### src/rtl/hv_pkg.sv
// Purpose  : shared types and sizing helpers for hypervector readout (sequencer state, beat count).
// Latency  : n/a (package only).
// Backpress: n/a (package only).
package hv_pkg;

   typedef enum logic [2:0] {
      IDLE,
      SETTLE,
      LOAD,
      SEND,
      CLEAR
   } readout_state_t;

   localparam int DIM_DEFAULT    = 1023;
   localparam int BEAT_W_DEFAULT = 512;

   // Beats per hypervector; DIM is the MSB index, so the width is DIM+1.
   function automatic int nbeat(input int dim, input int beat_w);
      return (dim + 1) / beat_w;
   endfunction

   // Beat index width, never narrower than one bit so a single-beat vector still has an index.
   function automatic int beat_idx_w(input int n);
      return (n > 1) ? $clog2(n) : 1;
   endfunction

endpackage

### src/rtl/hv_readout_sched.sv
// Purpose  : after job_done, wait SETTLE cycles, snapshot the sign vector and stream it out in BEAT_W beats, then pulse counter_clr.
// Latency  : job_done in cycle 0 -> first dst_valid in cycle SETTLE+2; counter_clr the cycle after the last handshake.
// Backpress: beats are held stable while dst_ready is low; dst_valid is registered and never depends on dst_ready.
//
// Ports:
//   clk, rst (async, active-low)      clock and reset
//   job_done                          one-cycle pulse: counters hold their final result
//   sign_bit[DIM:0]                   sign vector from the counter bank
//   dst_valid/dst_ready/dst_data/dst_last  output beat stream, low bits first
//   counter_clr                       one-cycle clear to the counter bank after the transfer
//   busy                              sequencer not idle
//   drop_err                          sticky: job_done arrived while busy
module hv_readout_sched
   import hv_pkg::*;
#(
   parameter int DIM    = DIM_DEFAULT,
   parameter int BEAT_W = BEAT_W_DEFAULT,
   parameter int SETTLE = 2
) (
   input  logic              clk,
   input  logic              rst,
   input  logic              job_done,
   input  logic [DIM:0]      sign_bit,
   input  logic              dst_ready,
   output logic              dst_valid,
   output logic [BEAT_W-1:0] dst_data,
   output logic              dst_last,
   output logic              counter_clr,
   output logic              busy,
   output logic              drop_err
);

   localparam int               NBEAT       = nbeat(DIM, BEAT_W);
   localparam int               IDX_W       = beat_idx_w(NBEAT);
   localparam logic [IDX_W-1:0] LAST_IDX    = IDX_W'(NBEAT - 1);
   // Only compared while in the settle state, which is skipped entirely when SETTLE is 0.
   localparam logic [3:0]       SETTLE_LAST = 4'(SETTLE - 1);

   readout_state_t    state_q, state_d;
   logic [3:0]        settle_cnt_q, settle_cnt_d;
   logic [IDX_W-1:0]  beat_idx_q;
   logic [DIM:0]      snapshot_q;
   logic              dst_valid_q;
   logic [BEAT_W-1:0] dst_data_q;
   logic              dst_last_q;
   logic              drop_err_q;
   logic [BEAT_W-1:0] next_beat;
   logic              hs;

   assign hs = dst_valid_q & dst_ready;

   // ---------------- FSM state register ----------------
   always_ff @(posedge clk or negedge rst) begin
      if (!rst) begin
         state_q      <= IDLE;
         settle_cnt_q <= '0;
      end else begin
         state_q      <= state_d;
         settle_cnt_q <= settle_cnt_d;
      end
   end

   // ---------------- FSM next state ----------------
   // The module parameter SETTLE shadows the enum literal, so the state is named via the package.
   always_comb begin
      state_d      = state_q;
      settle_cnt_d = settle_cnt_q;
      unique case (state_q)
         IDLE: begin
            if (job_done) begin
               settle_cnt_d = '0;
               state_d      = (SETTLE == 0) ? LOAD : hv_pkg::SETTLE;
            end
         end
         hv_pkg::SETTLE: begin
            settle_cnt_d = settle_cnt_q + 4'd1;
            if (settle_cnt_q == SETTLE_LAST) begin
               state_d = LOAD;
            end
         end
         LOAD: begin
            state_d = SEND;
         end
         SEND: begin
            if (hs && (beat_idx_q == LAST_IDX)) begin
               state_d = CLEAR;
            end
         end
         CLEAR: begin
            state_d = IDLE;
         end
         default: begin
            state_d = IDLE;
         end
      endcase
   end

   // ---------------- beat mux ----------------
   // Selects the beat after the current one from the frozen snapshot.
   always_comb begin
      next_beat = '0;
      for (int k = 0; k < NBEAT; k++) begin
         if (int'(beat_idx_q) + 1 == k) begin
            next_beat = snapshot_q[k*BEAT_W +: BEAT_W];
         end
      end
   end

   // ---------------- snapshot and output registers ----------------
   always_ff @(posedge clk or negedge rst) begin
      if (!rst) begin
         beat_idx_q  <= '0;
         snapshot_q  <= '0;
         dst_valid_q <= 1'b0;
         dst_data_q  <= '0;
         dst_last_q  <= 1'b0;
         drop_err_q  <= 1'b0;
      end else begin
         if (job_done && (state_q != IDLE)) begin
            drop_err_q <= 1'b1;
         end

         if (state_q == LOAD) begin
            // Freeze the vector so later sign_bit activity cannot leak into the stream.
            snapshot_q  <= sign_bit;
            beat_idx_q  <= '0;
            dst_data_q  <= sign_bit[BEAT_W-1:0];
            dst_valid_q <= 1'b1;
            dst_last_q  <= (NBEAT == 1);
         end else if ((state_q == SEND) && hs) begin
            if (beat_idx_q == LAST_IDX) begin
               dst_valid_q <= 1'b0;
               dst_last_q  <= 1'b0;
            end else begin
               beat_idx_q <= beat_idx_q + 1'b1;
               dst_data_q <= next_beat;
               dst_last_q <= ((beat_idx_q + 1'b1) == LAST_IDX);
            end
         end
      end
   end

   assign dst_valid   = dst_valid_q;
   assign dst_data    = dst_data_q;
   assign dst_last    = dst_last_q;
   assign counter_clr = (state_q == CLEAR);
   assign busy        = (state_q != IDLE);
   assign drop_err    = drop_err_q;

endmodule

### config.mk
export PLATFORM = asap7
export DESIGN_NAME = hv_readout_sched
export DESIGN_NICKNAME = d
export VERILOG_FILES = /design/src/rtl/hv_pkg.sv /design/src/rtl/hv_readout_sched.sv
export SDC_FILE = /design/constraint.sdc
export NUM_CORES = 2
export LEC_CHECK = 0
export BUFFER_PORTS_ARGS = -buffer_cell BUFx2_ASAP7_75t_R
export CORE_AREA = 1.2 1.2 52.3 52.5
export CORNER = TC
export DETAILED_ROUTE_END_ITERATION = 8
export DIE_AREA = 0 0 53.5 53.7
export SETUP_SLACK_MARGIN = 30.0
export SLEW_MARGIN = 15
export SYNTH_ARGS = -nofsm -noshare
export SYNTH_HDL_FRONTEND = slang
export SYNTH_SLANG_ARGS = --single-unit
### constraint.sdc
# times in ps, capacitances in fF
create_clock -name clk -period 517 [get_ports clk]
set_clock_uncertainty 10 [all_clocks]
set_input_delay 25.85 -clock clk [delete_from_list [all_inputs] [get_ports clk]]
set_output_delay 25.85 -clock clk [all_outputs]
set_load 1 [all_outputs]
== After elaboration in Yosys (flattened, before gate mapping) ==
Index checks and enable logic that the tools add are counted.
Storage, ports and cells
  bits in registers: 1547
Operators by class
  multiplexer cells: 20
  $add $sub $neg: 3
  bitwise logic cells: 1
  equality and inequality tests: 10
  reductions and logical operators: 13
Operators with widths (number)
  2-to-1 mux 512 bit: 5
  logical NOT 32 bit: 1
  one-hot mux 3 bit (4 select lines): 1
  2-to-1 mux 1 bit: 9
  2-to-1 mux 3 bit: 3
  one-hot mux 4 bit (2 select lines): 1
  == test 3 x 2 -> 1 bit (second input constant): 2
  inequality test 2 bit (second input constant): 3
  AND reduction 2 bit: 3
  nonzero test 2 bit: 3
  adder 4 x 1 -> 4 bit (second input constant): 1
  == test 4 x 1 -> 1 bit (second input constant): 1
  2-to-1 mux 4 bit: 1
  == test 3 x 1 -> 1 bit (second input constant): 1
  == test 3 bit (second input constant): 1
  logical AND 1 bit: 3
  logical NOT 3 bit: 1
  AND reduction 3 bit: 1
  nonzero test 3 bit: 1
  adder 1 x 1 -> 2 bit (second input constant): 1
  == test 2 x 1 -> 1 bit (second input constant): 1
  inequality test 2 x 1 -> 1 bit (second input constant): 1
  adder 1 bit (second input constant): 1
  AND 1 bit: 1

== Logic depth before layout (Yosys ltp) ==
  word-level depth: 7
  gate-level depth with buffers: 8
  mapped depth without buffers: 4

== Worst setup path before layout ==
Ideal clock, no wire load.
  kind: reg-to-reg
  start: register state_q[1]
  end: register snapshot_q[528]
  clock period less this slack: 275.6 ps
  setup time: 19.0 ps
  arrival: 246.5 ps
  path slack: 241.4 ps
  stages on the path, launching flop included: 8
  buffers on the path: 4
  required time: 488.0 ps
  cells stage by stage: DFFASRHQNx1 > INVx2 > AND3x1 > BUFx3 > BUFx6f > BUFx3 > BUFx3 > AO21x1
Between the ends
  word-level cells in the longest chain between the ends: 1
RTL lines
  from (decl): line hv_readout_sched.sv:39  | readout_state_t state_q, state_d;
  from (signal assigned): line hv_readout_sched.sv:58  | state_q <= state_d;
  == test 3 x 2 -> 1 bit: line hv_readout_sched.sv:123  | if (state_q == LOAD) begin
  to (signal assigned): line hv_readout_sched.sv:125  | snapshot_q <= sign_bit;
  to (decl): line hv_readout_sched.sv:42  | logic [DIM:0] snapshot_q;
Every way passes these cells.
A chain may end at the register's enable or synchronous reset.

== Worst setup path in the final report ==
  start: register state_q[0]
  end: register snapshot_q[879]
Same word-level chain as after synthesis.

==> flow_summary.yaml <==
layout:
  design.final.nets: 11900
  stdcell_area_um2: 1190
  finalCoreUtilization_pct: 45.9
  n_antenna_cell: 0
  proportion_of_layout_cells_with_a_drive_suffix_above_1_pct: 53.4
  final_common_cell: "BUFx2_ASAP7_75t_R"
  synthToLayoutAreaGrowth_pct: 58.5
  layout_common_cells: "BUFx2_ASAP7_75t_R (5052), DFFASRHQNx1_ASAP7_75t_R (1035), TIEHIx1_ASAP7_75t_R (1035)"
synth:
  synthDominantCellAreaShare_pct: 52.1
  syn-instance-count: 5013
  ys_seq_area_share_pct: 52.1
  yosys_register_bits: 1035
  synth_warnings: 1
  netlist.top_cell.by_area: "DFFASRHQNx1_ASAP7_75t_R"
  cells_taking_the_most_area_after_synthesis: "DFFASRHQNx1_ASAP7_75t_R (52%), AOI211x1_ASAP7_75t_R (10%), OA211x2_ASAP7_75t_R (7.2%), INVx1_ASAP7_75t_R (6.0%), AO21x1_ASAP7_75t_R (6.0%)"
  ys.flop_type: "DFFASRHQNx1_ASAP7_75t_R"
  async_flop_share_pct: 100
  ys_types: 29
  synthesized_cell_area_um2: 753
  synth.avg_cell_area_um2: 0.150
job:
  drv_cap: 0
placement:
  place.port_buffers: 1544
  place_area_um2: 904
  place_congestion: 0.636
  dpl_hpwl_um: 22400
  dp_worst_setup_slack_ps: 127
sta:
  setup_viol: 0
  timing.slew.headroom_pct: 2.69
  timing_worst_slew_pin_value_ps: 311
  max_freq_mhz: 2120
  final.hold.worst_slack_ps: -18.6
  timing.setup.tns_ps: 0
  rsz0062_at_grt: "false"
  period_share_pct: 91.3
  setup_slack_ps: 45.0
  period_needed_ps: 472
  hold_viol_final: 485
  drv_slew: 0
global_route:
  first_global_vias: 61100
  grt_start_max_net_pins: 126
  globalRoute.totalOverflow: 0
  global_route.usage.total_pct: 12.1
  grt_first_pass_wirelength_um: 41800
clock_network:
  worstSkewPairLatency_ps: 108
  tritoncts: "built"
  cts-root-buf: "BUFx16f_ASAP7_75t_R"
  clkSlewWorstSetupHoldPaths_ps: 17
  cts_inserted_buffers: 60
  htree_levels: 2
  cts_buffer_depth: 3
  clock-sinks: 1035
detailed_routing:
  drt_first_pass_iters: 6
  detail_route.vias_per_cell: 6.87
  drt_iter0_markers: 2076
  detail_route.drc_violations: 0
  via_count: 78700
  routed_length_per_placed_instance_um: 2.82
  postRouteWirelength_um: 32300
  detail-route-antenna-nets: 0
floorplanning:
  floorplan.die_area_um2: 2870
  io-pin-count: 1545
  num_rows: 189
  core_area_um2: 2600
  floorplan.initialDensity_pct: 28.9
  fp.dieW_um: 53.5
  die_height_um: 53.7
setup_path:
  cp_max_fo: 100
  setup.worst_path.class: "flop to flop"
  crit_required_ps: 596
  critical_path_arrival_ps: 551
  crit_path_end_kind: "flop"
  setup.worst_path.start_class: "flop"
status:
  status: "finished with violations"
  failed_checks: "negative hold slack"
min_path:
  hold_class: "primary input to flop"
power:
  cellPowerDensity_nw_per_um2: 10900
  total_power_uw: 13000
  power.share.clock_pct: 17.2
  leakagePower_uw: 0.887
  internal_power_uw: 8320
  share_comb_of_total_power_pct: 44.1
  ir_drop_v: 0.00438
  share_seq_of_total_power_pct: 38.8
  power.switching_uw: 4670
  power.switching_fraction_pct: 36.0
-- worst max-delay path, cell delays in order (launching register included) --
cell and delay (ps):
DFFASRHQNx1_ASAP7_75t_R 63, BUFx3_ASAP7_75t_R 42, AND3x4_ASAP7_75t_R 72, BUFx10_ASAP7_75t_R 62, NOR2x1_ASAP7_75t_R 36, AO21x1_ASAP7_75t_R 29, BUFx2_ASAP7_75t_R 21
-- state kept, by name, indices dropped and copies added (netlist names) --
| register | count |
|---|---|
| snapshot_q | 512 |
| beat_idx_q | 1 |
| drop_err | 1 |
| dst_valid | 1 |
| dst_data | 512 |
| settle_cnt_q | 4 |
| state_q | 3 |
| dst_last | 1 |
-- cell usage after synthesis (2+ instances only) --
cell and instances:
AND2x2_ASAP7_75t_R 3, AND3x1_ASAP7_75t_R 453, AND4x1_ASAP7_75t_R 3, AO21x1_ASAP7_75t_R 516
AO222x2_ASAP7_75t_R 50, AOI211x1_ASAP7_75t_R 450, BUFx12f_ASAP7_75t_R 2, BUFx2_ASAP7_75t_R 227
BUFx3_ASAP7_75t_R 133, BUFx4f_ASAP7_75t_R 46, BUFx6f_ASAP7_75t_R 30, DFFASRHQNx1_ASAP7_75t_R 1035
INVx1_ASAP7_75t_R 1034, INVx2_ASAP7_75t_R 3, NAND2x1_ASAP7_75t_R 5, NOR2x1_ASAP7_75t_R 515
OA211x2_ASAP7_75t_R 463, OA21x2_ASAP7_75t_R 5, OAI22x1_ASAP7_75t_R 2, OR3x1_ASAP7_75t_R 16
OR4x1_ASAP7_75t_R 2, OR5x1_ASAP7_75t_R 13
-- path summary, 6_finish.rpt --
kind,end,start,slack (ps),depth (start not counted)
min in group asynchronous,dst_data[215],rst,16,5
min reg2reg,dst_data[328],dst_data[328],53,1
max,snapshot_q[879],state_q[0],45,6
max reg2reg,snapshot_q[879],state_q[0],45,6
min,dst_data[190],sign_bit[190],-19,4
max in group asynchronous,snapshot_q[640],rst,296,7
-- cell families (layout without fill, tap and decap cells) --
group / after synthesis / count (layout) / share of synthesized area (%)
flip-flops: 1035 / 1035 / 52.1
other: 1 / 1035 / 0.00581
AO/OA/AOI/OAI: 1489 / 1489 / 24.9
buffers and inverters: 1475 / 6325 / 11.1
AND/OR/NAND/NOR: 1013 / 1013 / 11.8
-- power by group through the flow --
| stage | Combinational (µW) | Sequential (µW) | Clock, µW |
|---|---|---|---|
| after floorplan | 3180 | 4810 | 0 |
| final | 5730 | 5040 | 2230 |
| after detailed placement | 4400 | 5040 | 0 |
| after CTS | 5250 | 5000 | 2230 |
| after global placement | 4360 | 5040 | 0 |
| after global routing | 5970 | 5080 | 2310 |
-- layout make-up --
cell class              count  area, µm²
clock buffers              82       29.3
clock inverters            30       3.48
fillers                 11700       1410
inverters                1037       45.4
multi-input cells        2502        277
flip-flops and latches   1035        392
well taps                 569       16.6
tie cells                1035       45.3
repair buffers           5176        384
-- what timing repair did --
item | in CTS | in global routing
setup buffers | 0 | 0
hold buffers | 1594 | 1912
hold endpoints to repair | 1296 | 1004
-- per-stage QoR --
step           hold slack [ps]  std cells
6_report                 -18.6      11500
4_1_cts                  -76.1       9549
3_3_place_gp              27.8       7843
5_1_grt                  -31.0      11500
3_5_place_dp              28.8       7843
2_1_floorplan            -5.31       6047
-- routing by layer --
layer | track usage, % | vias to the layer above | routed length [µm]
M2 | 26.9 | 42100 | 10100
M6 | 0 | 6 | 13
M4 | 5.93 | 1271 | 5400
M3 | 22.5 | 7982 | 14900
M1 | - | 27300 | -
M5 | 4.63 | 22 | 1820
M7 | 0 | - | 1
(Power assumes the default switching activity.)
